### src/rtl/cpu_pkg.sv
// Shared CPU definitions: ALU opcodes, ALU control state encoding and default abort limit.
package cpu_pkg;

    localparam int unsigned WAIT_LIMIT_DEFAULT = 63;

    localparam logic [4:0] OP_ADD  = 5'b00011;
    localparam logic [4:0] OP_SUB  = 5'b00100;
    localparam logic [4:0] OP_AND  = 5'b00101;
    localparam logic [4:0] OP_OR   = 5'b00110;
    localparam logic [4:0] OP_SHR  = 5'b00111;
    localparam logic [4:0] OP_SHRA = 5'b01000;
    localparam logic [4:0] OP_SHL  = 5'b01001;
    localparam logic [4:0] OP_ROR  = 5'b01010;
    localparam logic [4:0] OP_ROL  = 5'b01011;
    localparam logic [4:0] OP_MUL  = 5'b01111;
    localparam logic [4:0] OP_DIV  = 5'b10000;
    localparam logic [4:0] OP_NEG  = 5'b10001;
    localparam logic [4:0] OP_NOT  = 5'b10010;

    typedef enum logic [2:0] {
        StIdle,
        StLoadY,
        StExec,
        StWait,
        StWbLo,
        StWbHi,
        StDone
    } ctrl_state_e;

endpackage

### src/rtl/alu_op_decode.sv
// Combinational opcode classifier: legal, unary (single operand) and long (iterative mul/div).
module alu_op_decode
    import cpu_pkg::*;
(
    input  logic [4:0] op,
    output logic       legal,
    output logic       is_unary,
    output logic       is_long
);

    always_comb begin
        legal    = 1'b0;
        is_unary = 1'b0;
        is_long  = 1'b0;
        case (op)
            OP_ADD, OP_SUB, OP_AND, OP_OR, OP_SHR, OP_SHRA, OP_SHL, OP_ROR, OP_ROL: begin
                legal = 1'b1;
            end
            OP_MUL, OP_DIV: begin
                legal   = 1'b1;
                is_long = 1'b1;
            end
            OP_NEG, OP_NOT: begin
                legal    = 1'b1;
                is_unary = 1'b1;
            end
            default: ;
        endcase
    end

endmodule

### src/rtl/alu_control.sv
// ALU sequencing FSM: drives operand loads, execution, optional iterative wait with abort,
// and lo/hi or rd writeback. illegal and timeout are registered pulses seen the cycle after.
module alu_control
    import cpu_pkg::*;
#(
    parameter int unsigned WAIT_LIMIT = WAIT_LIMIT_DEFAULT
) (
    input  logic       clock,
    input  logic       clear,
    input  logic       start,
    input  logic [4:0] instr_op,
    input  logic       alu_done,
    output logic       busy,
    output logic       done,
    output logic       illegal,
    output logic       timeout,
    output logic [4:0] alu_op,
    output logic       alu_start,
    output logic       ra_out,
    output logic       rb_out,
    output logic       y_in,
    output logic       z_in,
    output logic       zlo_out,
    output logic       zhi_out,
    output logic       rd_in,
    output logic       lo_in,
    output logic       hi_in
);

    localparam int unsigned CntW = $clog2(WAIT_LIMIT + 1);
    localparam logic [CntW-1:0] Limit = CntW'(WAIT_LIMIT);

    ctrl_state_e     state_q, state_d;
    logic [4:0]      op_reg_q, op_reg_d;
    logic            long_q, long_d;
    logic [CntW-1:0] wait_cnt_q, wait_cnt_d;
    logic            illegal_q, illegal_d;
    logic            timeout_q, timeout_d;

    logic dec_legal, dec_unary, dec_long;

    alu_op_decode u_decode (
        .op       (instr_op),
        .legal    (dec_legal),
        .is_unary (dec_unary),
        .is_long  (dec_long)
    );

    always_ff @(posedge clock) begin
        if (clear) begin
            state_q    <= StIdle;
            op_reg_q   <= '0;
            long_q     <= 1'b0;
            wait_cnt_q <= '0;
            illegal_q  <= 1'b0;
            timeout_q  <= 1'b0;
        end else begin
            state_q    <= state_d;
            op_reg_q   <= op_reg_d;
            long_q     <= long_d;
            wait_cnt_q <= wait_cnt_d;
            illegal_q  <= illegal_d;
            timeout_q  <= timeout_d;
        end
    end

    always_comb begin
        state_d    = state_q;
        op_reg_d   = op_reg_q;
        long_d     = long_q;
        wait_cnt_d = wait_cnt_q;
        illegal_d  = 1'b0;
        timeout_d  = 1'b0;
        alu_op     = '0;
        alu_start  = 1'b0;
        done       = 1'b0;
        ra_out     = 1'b0;
        rb_out     = 1'b0;
        y_in       = 1'b0;
        z_in       = 1'b0;
        zlo_out    = 1'b0;
        zhi_out    = 1'b0;
        rd_in      = 1'b0;
        lo_in      = 1'b0;
        hi_in      = 1'b0;

        case (state_q)
            StIdle: begin
                if (start) begin
                    if (dec_legal) begin
                        op_reg_d = instr_op;
                        long_d   = dec_long;
                        state_d  = dec_unary ? StExec : StLoadY;
                    end else begin
                        illegal_d = 1'b1;
                    end
                end
            end
            StLoadY: begin
                ra_out  = 1'b1;
                y_in    = 1'b1;
                state_d = StExec;
            end
            StExec: begin
                rb_out     = 1'b1;
                alu_op     = op_reg_q;
                wait_cnt_d = '0;
                if (long_q) begin
                    alu_start = 1'b1;
                    state_d   = StWait;
                end else begin
                    z_in    = 1'b1;
                    state_d = StWbLo;
                end
            end
            StWait: begin
                rb_out     = 1'b1;
                alu_op     = op_reg_q;
                // Saturate so the count never wraps back to zero.
                wait_cnt_d = (wait_cnt_q == Limit) ? wait_cnt_q : wait_cnt_q + 1'b1;
                if (alu_done) begin
                    z_in    = 1'b1;
                    state_d = StWbLo;
                end else if (wait_cnt_d == Limit) begin
                    timeout_d = 1'b1;
                    state_d   = StIdle;
                end
            end
            StWbLo: begin
                zlo_out = 1'b1;
                if (long_q) begin
                    lo_in   = 1'b1;
                    state_d = StWbHi;
                end else begin
                    rd_in   = 1'b1;
                    state_d = StDone;
                end
            end
            StWbHi: begin
                zhi_out = 1'b1;
                hi_in   = 1'b1;
                state_d = StDone;
            end
            StDone: begin
                done    = 1'b1;
                state_d = StIdle;
            end
            default: state_d = StIdle;
        endcase
    end

    assign busy    = (state_q != StIdle);
    assign illegal = illegal_q;
    assign timeout = timeout_q;

endmodule
### config.mk
export PLATFORM = asap7
export DESIGN_NAME = alu_control
export DESIGN_NICKNAME = d
export VERILOG_FILES = /design/src/rtl/cpu_pkg.sv /design/src/rtl/alu_op_decode.sv /design/src/rtl/alu_control.sv
export SDC_FILE = /design/constraint.sdc
export NUM_CORES = 1
export LEC_CHECK = 0
export BUFFER_PORTS_ARGS = -buffer_cell BUFx2_ASAP7_75t_R
export CAP_MARGIN = 20
export CORE_MARGIN = 1
export CORE_UTILIZATION = 45
export CORNER = WC
export DETAILED_ROUTE_END_ITERATION = 6
export PLACE_DENSITY = 0.81
export SLEW_MARGIN = 10
export SYNTH_ARGS = -nofsm -noshare
export SYNTH_HDL_FRONTEND = slang
export SYNTH_SLANG_ARGS = --single-unit
### constraint.sdc
# times in ps, capacitances in fF
create_clock -name clock -period 1140 [get_ports clock]
set_clock_uncertainty 20 [all_clocks]
set_input_delay 57 -clock clock [delete_from_list [all_inputs] [get_ports clock]]
set_output_delay 57 -clock clock [all_outputs]
set_load 5 [all_outputs]
==> Implementation_results.wiki, run 1 <==
{| class="wikitable"
! Metric !! Value
|-
| Run status || complete, no violations
|-
| Fill cell instance count of the final layout || 185
|-
| Switching portion of total power || 37.9%
|-
| Share of layout cells above drive strength 1 || 37.9%
|-
| Reg-to-Reg End || op_reg_q[0]
|-
| Post-synthesis sequential element count || 17
|-
| Total routing usage reported by global routing || 5.97%
|-
| Share of Yosys cell area claimed by the top area cell type || 30.4%
|-
| Largest fanout of any net on the critical path || 12
|-
| Root buffer cell || BUFx2
|-
| Final weighted congestion of routability-driven global placement || 0.461
|-
| Share of synthesized flip-flops with an asynchronous set or reset || 0%
|-
| Power share of the combinational group || 41.2%
|-
| M3 track utilization from global routing || 12.5%
|-
| Die Y-Extent || 8.02 µm
|-
| H-tree lvl count || 1
|-
| Internal Dissipation || 0.0252 mW
|-
| Leakage component of the power || 241 nW
|-
| First DRT Iteration DRCs || 48
|-
| Most frequent cell after synthesis || INVx1
|-
| GR M4 Demand/Resource || 1.57%
|-
| Pin count of the biggest net entering global routing || 16
|-
| Worst min path class || in -> reg
|-
| Highest attainable clock frequency || 1850 MHz
|-
| Fin nets || 171
|-
| Cell area power density || 2180 mW/mm²
|-
| Via count of the routed design || 1,257
|-
| Vias in the first global route || 1,207
|-
| Switching power of the nets || 0.0155 mW
|-
| Number of placement rows || 21
|-
| Transition time at the pin with the least slew margin || 162 ps
|-
| Hold_buf cts || 0
|-
| Portion of the clock cycle consumed by the worst path in the final layout || 47.5%
|-
| Combined area of the multi-input logic cells || 9.27 µm²
|-
| Netlist Area Pre-Place || 16.3 µm²
|-
| Worst EP required || 1063 ps
|-
| Starting Density || 48.4%
|-
| Mean instance size in the synthesized netlist || 0.116 µm²
|-
| DRC violations left || 0
|-
| Total wire length || 298 µm
|-
| Layout overhead on the synthesized area || 15.5%
|-
| Post-synth net total || 150
|-
| Power consumption || 0.0410 mW
|-
| Hold path cells || 3
|-
| Clock insertion delay at the later pin of the skew report || 64 ps
|-
| Top cells by area in the synthesized netlist || DFFHQNx1 30%, INVx1 6.4%, AND3x1 5.4%, OR3x1 5.4%, AO21x1 4.8%
|-
| Per-cell routed wire length || 1.47 µm
|-
| Count of inserted antenna diode cells || 0
|-
| Termination of the worst setup path || alu_start
|-
| Slew Limit Fails || 0
|-
| Cells after Synth || 141
|-
| Number of buffers on the longest clock path || 2
|-
| Predominant post-synthesis flop cell || DFFHQNx1
|-
| Critical path origin || state_q[1]
|-
| Via count normalized by instance count || 6.19
|-
| Register clock-pin slew on the reported worst setup and hold paths || 46 ps
|-
| First-pass GRT wire length || 516 µm
|-
| Overall die width || 8.02 µm
|-
| Maximum resistive drop on vdd || 0.000627 V
|-
| Total of endpoints with negative setup slack in the final report || 0
|-
| Sinks on the clock net || 17
|-
| Routing usage on M2 || 12.1%
|-
| Worst flop-to-flop path startpoint || state_q[0]
|-
| Final number of hold-violating endpoints || 0
|-
| YS warnings || 1
|-
| Type of the worst setup path || reg -> out
|-
| Layer carrying the most global-route usage || M3
|-
| Minimum clock period after layout || 541 ps
|-
| Type of element capturing the critical path || output pin
|-
| Final HPWL from detailed placement || 240 µm
|-
| RSZ-0062 raised after global routing || no
|-
| Sequential cell area in the final layout || 4.96 µm²
|-
| Fraction of power consumed by sequential logic || 41.9%
|-
| Worst R2R Path Depth || 4
|-
| Post-synthesis cell type with the largest combined area || DFFHQNx1
|-
| Share of synthesized area occupied by flip-flops and latches || 30.4%
|-
| Ranking of synthesized cells by instance count || 24 x INVx1, 17 x DFFHQNx1, 10 x AND3x1, 10 x OR3x1, 9 x AO21x1
|-
| R2R Setup Slk || 716 ps
|-
| Cts repair resizes || 0
|-
| Number of setup buffers added after CTS || 0
|-
| Number of top-level pins || 28
|-
| Slew headroom || 49.5%
|-
| Pre-Repair DR Iteration Count || 2
|-
| Core area || 33.7 µm²
|-
| Kind of launch point of the worst setup path || flop
|-
| Clock Power Share || 16.9%
|-
| Unique cell type count in the Yosys netlist || 30
|-
| Total Negative Setup Slacks || 0 ps
|-
| Total die area || 64.3 µm²
|-
| Arrival time of data at the critical path endpoint || 464 ps
|-
| Number of maximum-capacitance constraint violations || 0
|-
| Clock buffers created by TritonCTS || 3
|-
| Port Buffers || 27
|-
| Clock tree from TritonCTS || built
|-
| Remaining global-route overflow || 0
|-
| Remaining antenna violation count after routing || 0
|}
worst min-delay path by stage:
stage,start,to,slack (ps)
final,alu_done,timeout,6
after global placement,alu_done,timeout,83
after CTS,alu_done,timeout,4
after floorplan,start,illegal,48
after global routing,alu_done,timeout,2
after detailed placement,alu_done,timeout,83
routing by layer:
| layer | vias up | wire [µm] |
|---|---|---|
| M7 | - | 0 |
| M6 | 0 | 0 |
| M5 | 0 | 15 |
| M4 | 18 | 24 |
| M3 | 74 | 151 |
| M2 | 650 | 106 |
| M1 | 515 | - |
metrics by stage:
stage | std cells | hold slack (ps) | cell area, µm² | setup slack, ps | util, %
floorplan | 141 | 48.1 | 16.3 | 746 | -
detailed placement | 199 | 82.6 | 18.5 | 682 | 55.0
finish | 203 | 6.21 | 18.8 | 599 | 55.9
CTS | 203 | 4.29 | 18.8 | 600 | 55.9
global placement | 199 | 83.3 | 18.5 | 695 | 55.0
global route | 203 | 2.17 | 18.8 | 575 | 55.9
layout make-up:
type                    count  area share [%]
well taps                  42            6.51
clock buffers               4            1.55
inverters                  25            5.89
multi-input cells          88            49.3
repair buffers             27            10.5
flip-flops and latches     17            26.3
cells by family (layout without fill, tap and decap cells):
family / Yosys count / after routing / synth area share (%)
AND/OR/NAND/NOR: 53 / 53 / 30.9
AO/OA/AOI/OAI: 34 / 34 / 25.0
flip-flops: 17 / 17 / 30.4
buffers and inverters: 36 / 56 / 12.7
XOR/XNOR: 1 / 1 / 0.984
registers in the layout, indices dropped and copies added (netlist names):
register    cells
state_q         3
long_q          1
op_reg_q        5
illegal         1
timeout         1
wait_cnt_q      6
placed cells by master (no fill, tap or decap), drive strengths merged, types with 4 or more instances in the layout:
master and count:
AND2 7, AND3 10, AO21 10, AOI21 4, BUF 31, DFFHQN 17
INV 25, NAND2 6, NOR2 4, OA21 5, OAI21 5, OR2 6
OR3 10, OR4 6
critical path: stages (launching register included):
cell,delay [ps]
DFFHQNx1,112
INVx1,47
NAND2x1,88
INVx2,56
AND3x1,47
BUFx2,47
power groups by stage:
stage / registers (mW) / clock network, mW / logic (mW)
2_1_floorplan: 0.0171 / 0 / 0.0152
3_3_place_gp: 0.0177 / 0 / 0.0168
3_5_place_dp: 0.0177 / 0 / 0.0169
4_1_cts: 0.0171 / 0.00706 / 0.0170
5_1_grt: 0.0173 / 0.00758 / 0.0176
6_report: 0.0171 / 0.00693 / 0.0169
(Power assumes the default switching activity.)
==> inputs of run 2 (changes only) <==
--- a/config.mk
+++ b/config.mk
@@ -5,6 +5,7 @@
 export SDC_FILE = /design/constraint.sdc
 export NUM_CORES = 1
 export LEC_CHECK = 0
+export ABC_AREA = 1
 export BUFFER_PORTS_ARGS = -buffer_cell BUFx2_ASAP7_75t_R
 export CAP_MARGIN = 20
 export CORE_MARGIN = 1
==> constraint.sdc (replaced) <==
# times in ps, capacitances in fF
create_clock -name clock -period 550 [get_ports clock]
set_clock_uncertainty 20 [all_clocks]
set_input_delay 27.5 -clock clock [delete_from_list [all_inputs] [get_ports clock]]
set_output_delay 27.5 -clock clock [all_outputs]
set_load 5 [all_outputs]
==> Implementation_results.wiki, run 2 <==
{| class="wikitable"
! Metric !! Value
|-
| Remaining antenna violation count after routing || 0
|-
| Post-synthesis sequential element count || 17
|-
| Via count normalized by instance count || 5.57
|-
| Hold_buf cts || 8
|-
| Netlist Area Pre-Place || 17.9 µm²
|-
| Fin nets || 196
|-
| Total of endpoints with negative setup slack in the final report || 0
|-
| Number of top-level pins || 28
|-
| Post-synthesis cell type with the largest combined area || DFFHQNx1
|-
| First DRT Iteration DRCs || 14
|-
| Most common library cell in the layout ignoring fill and taps || BUFx2
|-
| Kind of launch point of the worst setup path || flop
|-
| Number of maximum-capacitance constraint violations || 0
|-
| Pre-Repair DR Iteration Count || 2
|-
| Largest register FFs || 6
|-
| Slew Limit Fails || 0
|-
| Total instance count after detailed placement || 220
|-
| DRC violations left || 0
|-
| RSZ-0062 raised after global routing || no
|-
| Share of synthesized flip-flops with an asynchronous set or reset || 0%
|-
| Overall die width || 8.31 µm
|-
| Cells after Synth || 154
|-
| Largest fanout of any net on the critical path || 8
|-
| Highest attainable clock frequency || 2180 MHz
|-
| Top cells by area in the synthesized netlist || DFFHQNx1 28%, NOR2x1 13%, OAI21x1 7.2%, AND3x1 5.4%, NAND2x1 5.4%
|-
| Clock tree from TritonCTS || built
|-
| Number of placement rows || 23
|-
| Mean instance size in the synthesized netlist || 0.116 µm²
|-
| Post-place setup slack || 156 ps
|-
| Transition time at the pin with the least slew margin || 181 ps
|-
| Combined area of the multi-input logic cells || 11.1 µm²
|-
| Post-synth net total || 163
|-
| Core area || 38.9 µm²
|-
| Unique cell type count in the Yosys netlist || 24
|-
| Combinational family with the most area after synthesis || simple AND/OR/NAND/NOR gates
|-
| Run status || complete, no violations
|-
| Total routing usage reported by global routing || 5.87%
|-
| Layout overhead on the synthesized area || 19.4%
|-
| First-pass GRT wire length || 527 µm
|-
| Final weighted congestion of routability-driven global placement || 0.499
|-
| Worst min path class || in -> reg
|-
| Portion of the clock cycle consumed by the worst path in the final layout || 83.3%
|-
| Root buffer cell || BUFx2
|-
| Compound-Gate Fraction of Synth Area || 21.4%
|-
| Number of setup buffers added after CTS || 0
|-
| Die Y-Extent || 8.31 µm
|-
| Fin cells || 232
|-
| Count of inserted antenna diode cells || 0
|-
| Share of synthesized area occupied by flip-flops and latches || 27.7%
|-
| Most frequent cell after synthesis || NOR2x1
|-
| Share of layout cells above drive strength 1 || 36.6%
|-
| Predominant post-synthesis flop cell || DFFHQNx1
|-
| YS warnings || 1
|-
| Total die area || 69.1 µm²
|-
| Sinks on the clock net || 17
|-
| Ranking of synthesized cells by instance count || 27 x NOR2x1, 20 x INVx1, 17 x DFFHQNx1
|-
| Register clock-pin slew on the reported worst setup and hold paths || 48 ps
|-
| Worst setup slack after layout || 91.8 ps
|-
| Leakage component of the power || 258 nW
|-
| Remaining global-route overflow || 0
|-
| Final HPWL from detailed placement || 251 µm
|-
| Fill cell instance count of the final layout || 211
|-
| Power consumption || 0.0960 mW
|-
| Clock insertion delay at the later pin of the skew report || 66 ps
|-
| Total wire length || 305 µm
|-
| Maximum resistive drop on vdd || 0.00128 V
|-
| Minimum clock period after layout || 458 ps
|-
| Worst EP required || 502 ps
|-
| Pin count of the biggest net entering global routing || 13
|-
| Port Buffers || 27
|-
| Post-synthesis share of cell area spent on and, or, nand and nor gates || 38.6%
|-
| Via count of the routed design || 1,293
|-
| Cts repair resizes || 0
|-
| Final number of hold-violating endpoints || 0
|-
| Xor and xnor area share after synthesis || 1.79%
|-
| Largest register by flop count || wait_cnt_q
|-
| Clock buffers created by TritonCTS || 3
|-
| Type of element capturing the critical path || output pin
|-
| Regs by FF count || wait_cnt_q (6), op_reg_q (5), state_q (3)
|-
| Synthesized-area fraction occupied by adder cells || 0%
|-
| Starting Density || 46.1%
|-
| Total Negative Setup Slacks || 0 ps
|-
| Per-cell routed wire length || 1.31 µm
|-
| Most frequent cells in the layout || 39 x BUFx2, 27 x NOR2x1, 20 x INVx1
|-
| Cell area power density || 4490 mW/mm²
|-
| Number of buffers on the longest clock path || 2
|-
| Slew headroom || 43.6%
|-
| H-tree lvl count || 1
|-
| Type of the worst setup path || reg -> out
|-
| Share of Yosys cell area claimed by the top area cell type || 27.7%
|-
| Sequential cell area in the final layout || 4.96 µm²
|-
| Worst slack on hold paths || 3.76 ps
|-
| Vias in the first global route || 1,305
|-
| Arrival time of data at the critical path endpoint || 411 ps
|}
## run 2: cell families (layout without fill, tap and decap cells)
kind of cell              after synthesis  after routing
and+or+nand+nor                        70             70
AOI/OAI and AO/OA                      33             33
buffers and inverters                  32             64
DFF                                    17             17
xor gates and xnor gates                2              2
## run 2: per-stage QoR
step	util (%)	cell area (µm²)
2_1_floorplan	-	17.9
3_5_place_dp	52.7	20.5
3_3_place_gp	52.7	20.5
6_report	55.0	21.4
4_1_cts	55.0	21.4
5_1_grt	55.0	21.4
## run 2: area by class of cell
type                    instances  area share (%)
clock buffers                   4            1.36
inverters                      25            5.45
multi-input cells             105            51.8
flip-flops and latches         17            23.2
well taps                      46            6.27
repair buffers                 35            11.9
## run 2: report_power, final
group          leakage (nW)  switching, mW  internal [mW]
Clock                  3.77        0.00884        0.00576
Combinational           210         0.0267         0.0167
Sequential             44.5        0.00386         0.0339
Total                   258         0.0394         0.0564
## run 2: worst paths after layout
| kind | start | endpoint | slack [ps] | cells past startpoint |
|---|---|---|---|---|
| min | start | state_q[0] | 4 | 4 |
| max reg2reg | state_q[2] | op_reg_q[3] | 145 | 5 |
| max | state_q[2] | alu_op[0] | 92 | 5 |
| min reg2reg | op_reg_q[4] | op_reg_q[4] | 87 | 2 |
## run 2: worst max-delay path: stages, from the launching register on
cell	delay, ps
DFFHQNx1	130
INVx2	37
NOR2x1	63
INVx2	46
NOR2x1	21
BUFx2	45
## run 2: routing by layer
metal  wire (µm)  GRT usage [%]
M2           107           11.6
M3           157           12.6
M4            20           1.71
M5            20           2.56
M6             0              0
M7             0              0
==> inputs of run 3 (changes only) <==
--- a/config.mk
+++ b/config.mk
@@ -12,7 +12,7 @@
 export CORE_UTILIZATION = 45
 export CORNER = WC
 export DETAILED_ROUTE_END_ITERATION = 6
-export PLACE_DENSITY = 0.81
+export PLACE_DENSITY = 0.83
 export SLEW_MARGIN = 10
 export SYNTH_ARGS = -nofsm -noshare
 export SYNTH_HDL_FRONTEND = slang
==> constraint.sdc (replaced) <==
# times in ps, capacitances in fF
create_clock -name clock -period 420 [get_ports clock]
set_clock_uncertainty 20 [all_clocks]
set_input_delay 21 -clock clock [delete_from_list [all_inputs] [get_ports clock]]
set_output_delay 21 -clock clock [all_outputs]
set_load 5 [all_outputs]
==> Implementation_results.wiki, run 3 (same netlist as run 2, synthesis figures left out) <==
{| class="wikitable"
! Metric !! Value
|-
| Highest attainable clock frequency || 2470 MHz
|-
| Pre-Repair DR Iteration Count || 2
|-
| Via count normalized by instance count || 5.38
|-
| Clock tree from TritonCTS || built
|-
| Maximum resistive drop on vdd || 0.00174 V
|-
| Hold path cells || 4
|-
| Die Y-Extent || 8.31 µm
|-
| Total Negative Setup Slacks || 0 ps
|-
| Number of maximum-capacitance constraint violations || 0
|-
| Per-cell routed wire length || 1.26 µm
|-
| Total routing usage reported by global routing || 5.82%
|-
| Largest stage delay, worst path || 107 ps
|-
| Type of element capturing the critical path || flop
|-
| H-tree lvl count || 1
|-
| Final weighted congestion of routability-driven global placement || 0.497
|-
| Fin cells || 242
|-
| Worst R2R Path Depth || 6
|-
| Sinks on the clock net || 17
|-
| Cell repeated most along the worst path || AND2x2
|-
| Leakage component of the power || 273 nW
|-
| Transition time at the pin with the least slew margin || 172 ps
|-
| Series of cell instances along the critical path || BUFx2 -> AND3x1 -> AND2x2 -> NAND2x2 -> AND2x2 -> NOR2x2
|-
| Number of placement rows || 23
|-
| Total of endpoints with negative setup slack in the final report || 0
|-
| Largest fanout of any net on the critical path || 11
|-
| Kind of launch point of the worst setup path || flop
|-
| Slew Limit Fails || 0
|-
| Remaining global-route overflow || 0
|-
| Levels on crit path || 6
|-
| Minimum clock period after layout || 405 ps
|-
| First-pass GRT wire length || 520 µm
|-
| Slowest-stage cell, CP || DFFHQNx1
|-
| Run status || complete, no violations
|-
| Register clock-pin slew on the reported worst setup and hold paths || 46 ps
|-
| Cell family with the largest share of critical-path delay || simple AND/OR/NAND/NOR gates
|-
| Clock insertion delay at the later pin of the skew report || 65 ps
|-
| Vias in the first global route || 1,277
|-
| Fill cell instance count of the final layout || 209
|-
| Largest register FFs || 6
|-
| Final number of hold-violating endpoints || 0
|-
| Via count of the routed design || 1,301
|-
| Regs by FF count || wait_cnt_q (6), op_reg_q (5), state_q (3)
|-
| Root buffer cell || BUFx2
|-
| Buf+Inv Stages, Crit Path || 1
|-
| R2R Setup Slk || 15 ps
|-
| Core area || 38.9 µm²
|-
| Type of the worst setup path || reg -> reg
|-
| Remaining antenna violation count after routing || 0
|-
| Count of inserted antenna diode cells || 0
|-
| Final HPWL from detailed placement || 250 µm
|-
| Fin nets || 206
|-
| DRC violations left || 0
|-
| Layout overhead on the synthesized area || 23.6%
|-
| Most frequent cells in the layout || 48 x BUFx2, 27 x NOR2x1, 20 x INVx1
|-
| Termination of the worst setup path || op_reg_q[3]
|-
| Number of buffers on the longest clock path || 2
|-
| Clock buffers created by TritonCTS || 3
|-
| Cell area power density || 5800 mW/mm²
|-
| Most common library cell in the layout ignoring fill and taps || BUFx2
|-
| RSZ-0062 raised after global routing || no
|-
| Portion of the clock cycle consumed by the worst path in the final layout || 96.3%
|-
| Worst min path class || in -> reg
|-
| First DRT Iteration DRCs || 17
|-
| Slew headroom || 46.3%
|-
| Starting Density || 46.1%
|-
| Overall die width || 8.31 µm
|-
| Critical path origin || state_q[1]
|-
| Total wire length || 304 µm
|-
| Total die area || 69.1 µm²
|-
| Arrival time of data at the critical path endpoint || 428 ps
|-
| Total instance count after detailed placement || 224
|-
| Share of layout cells above drive strength 1 || 40.3%
|-
| Number of top-level pins || 28
|-
| Port Buffers || 27
|-
| Largest register by flop count || wait_cnt_q
|-
| Worst EP required || 443 ps
|-
| Pin count of the biggest net entering global routing || 13
|-
| Reg-to-Reg End || op_reg_q[3]
|-
| Worst flop-to-flop path startpoint || state_q[1]
|}
## run 3: cell types whose count changed in the layout (fill, tap and decap cells not counted)
cell / previous run / this run
AND3x1: 11 / 10
AND3x2: 1 / 2
BUFx2: 39 / 48
BUFx3: 0 / 1
## run 3: area by class of cell
type | instances | area [µm²] | area share (%)
repair buffers | 45 | 3.30 | 14.9
clock buffers | 4 | 0.292 | 1.32
inverters | 25 | 1.17 | 5.27
well taps | 46 | 1.34 | 6.06
flip-flops and latches | 17 | 4.96 | 22.4
multi-input cells | 105 | 11.1 | 50.1
## run 3: per-stage QoR
step | power (mW) | util, % | hold WS, ps | setup slack [ps] | instance area (µm²)
final | 0.128 | 56.9 | 4.28 | 15.4 | 22.1
after global routing | 0.133 | 56.9 | 2.65 | 4.09 | 22.1
after CTS | 0.129 | 56.7 | 3.93 | 10.2 | 22.1
after detailed placement | 0.108 | 53.5 | 39.8 | 43.3 | 20.8
after global placement | 0.108 | 53.5 | 37.9 | 47.8 | 20.8
after floorplan | 0.101 | - | 15.0 | 50.0 | 17.9
## run 3: metal layers
layer / part of all wire, % / wire length (µm) / vias to the layer above / global-route usage (%)
M1: - / - / 568 / -
M2: 38 / 114 / 660 / 12.2
M5: 4.3 / 13 / 0 / 2.24
M7: 0 / 0 / - / 0
M6: 0 / 0 / 0 / 0
M3: 52 / 157 / 50 / 12.3
M4: 5.9 / 18 / 23 / 1.46
## run 3: worst min-delay path, delay by kind of cell
family,cells,cell delay (ps)
AND/OR/NAND/NOR,1,15
buffers and inverters,2,56
AO/OA/AOI/OAI,1,22
## run 3: power by group
part	internal [mW]	switching (mW)
combinational	0.0242	0.0371
clock	0.00754	0.0112
sequential	0.0444	0.00363
## run 3: repair_timing
item,in CTS,in global routing
endpoints found under the hold margin,10,0
endpoints found under the setup margin,6,1
hold buffers,9,0
setup buffers,4,1
cloned,0,0
resized for setup,0,1
## run 3: worst min-delay path by stage
stage	end	from	slack, ps
floorplan	state_q[0]	start	15
global placement	wait_cnt_q[3]	clear	38
detailed placement	wait_cnt_q[3]	clear	40
CTS	op_reg_q[4]	instr_op[4]	4
global route	state_q[2]	alu_done	3
finish	op_reg_q[4]	instr_op[4]	4
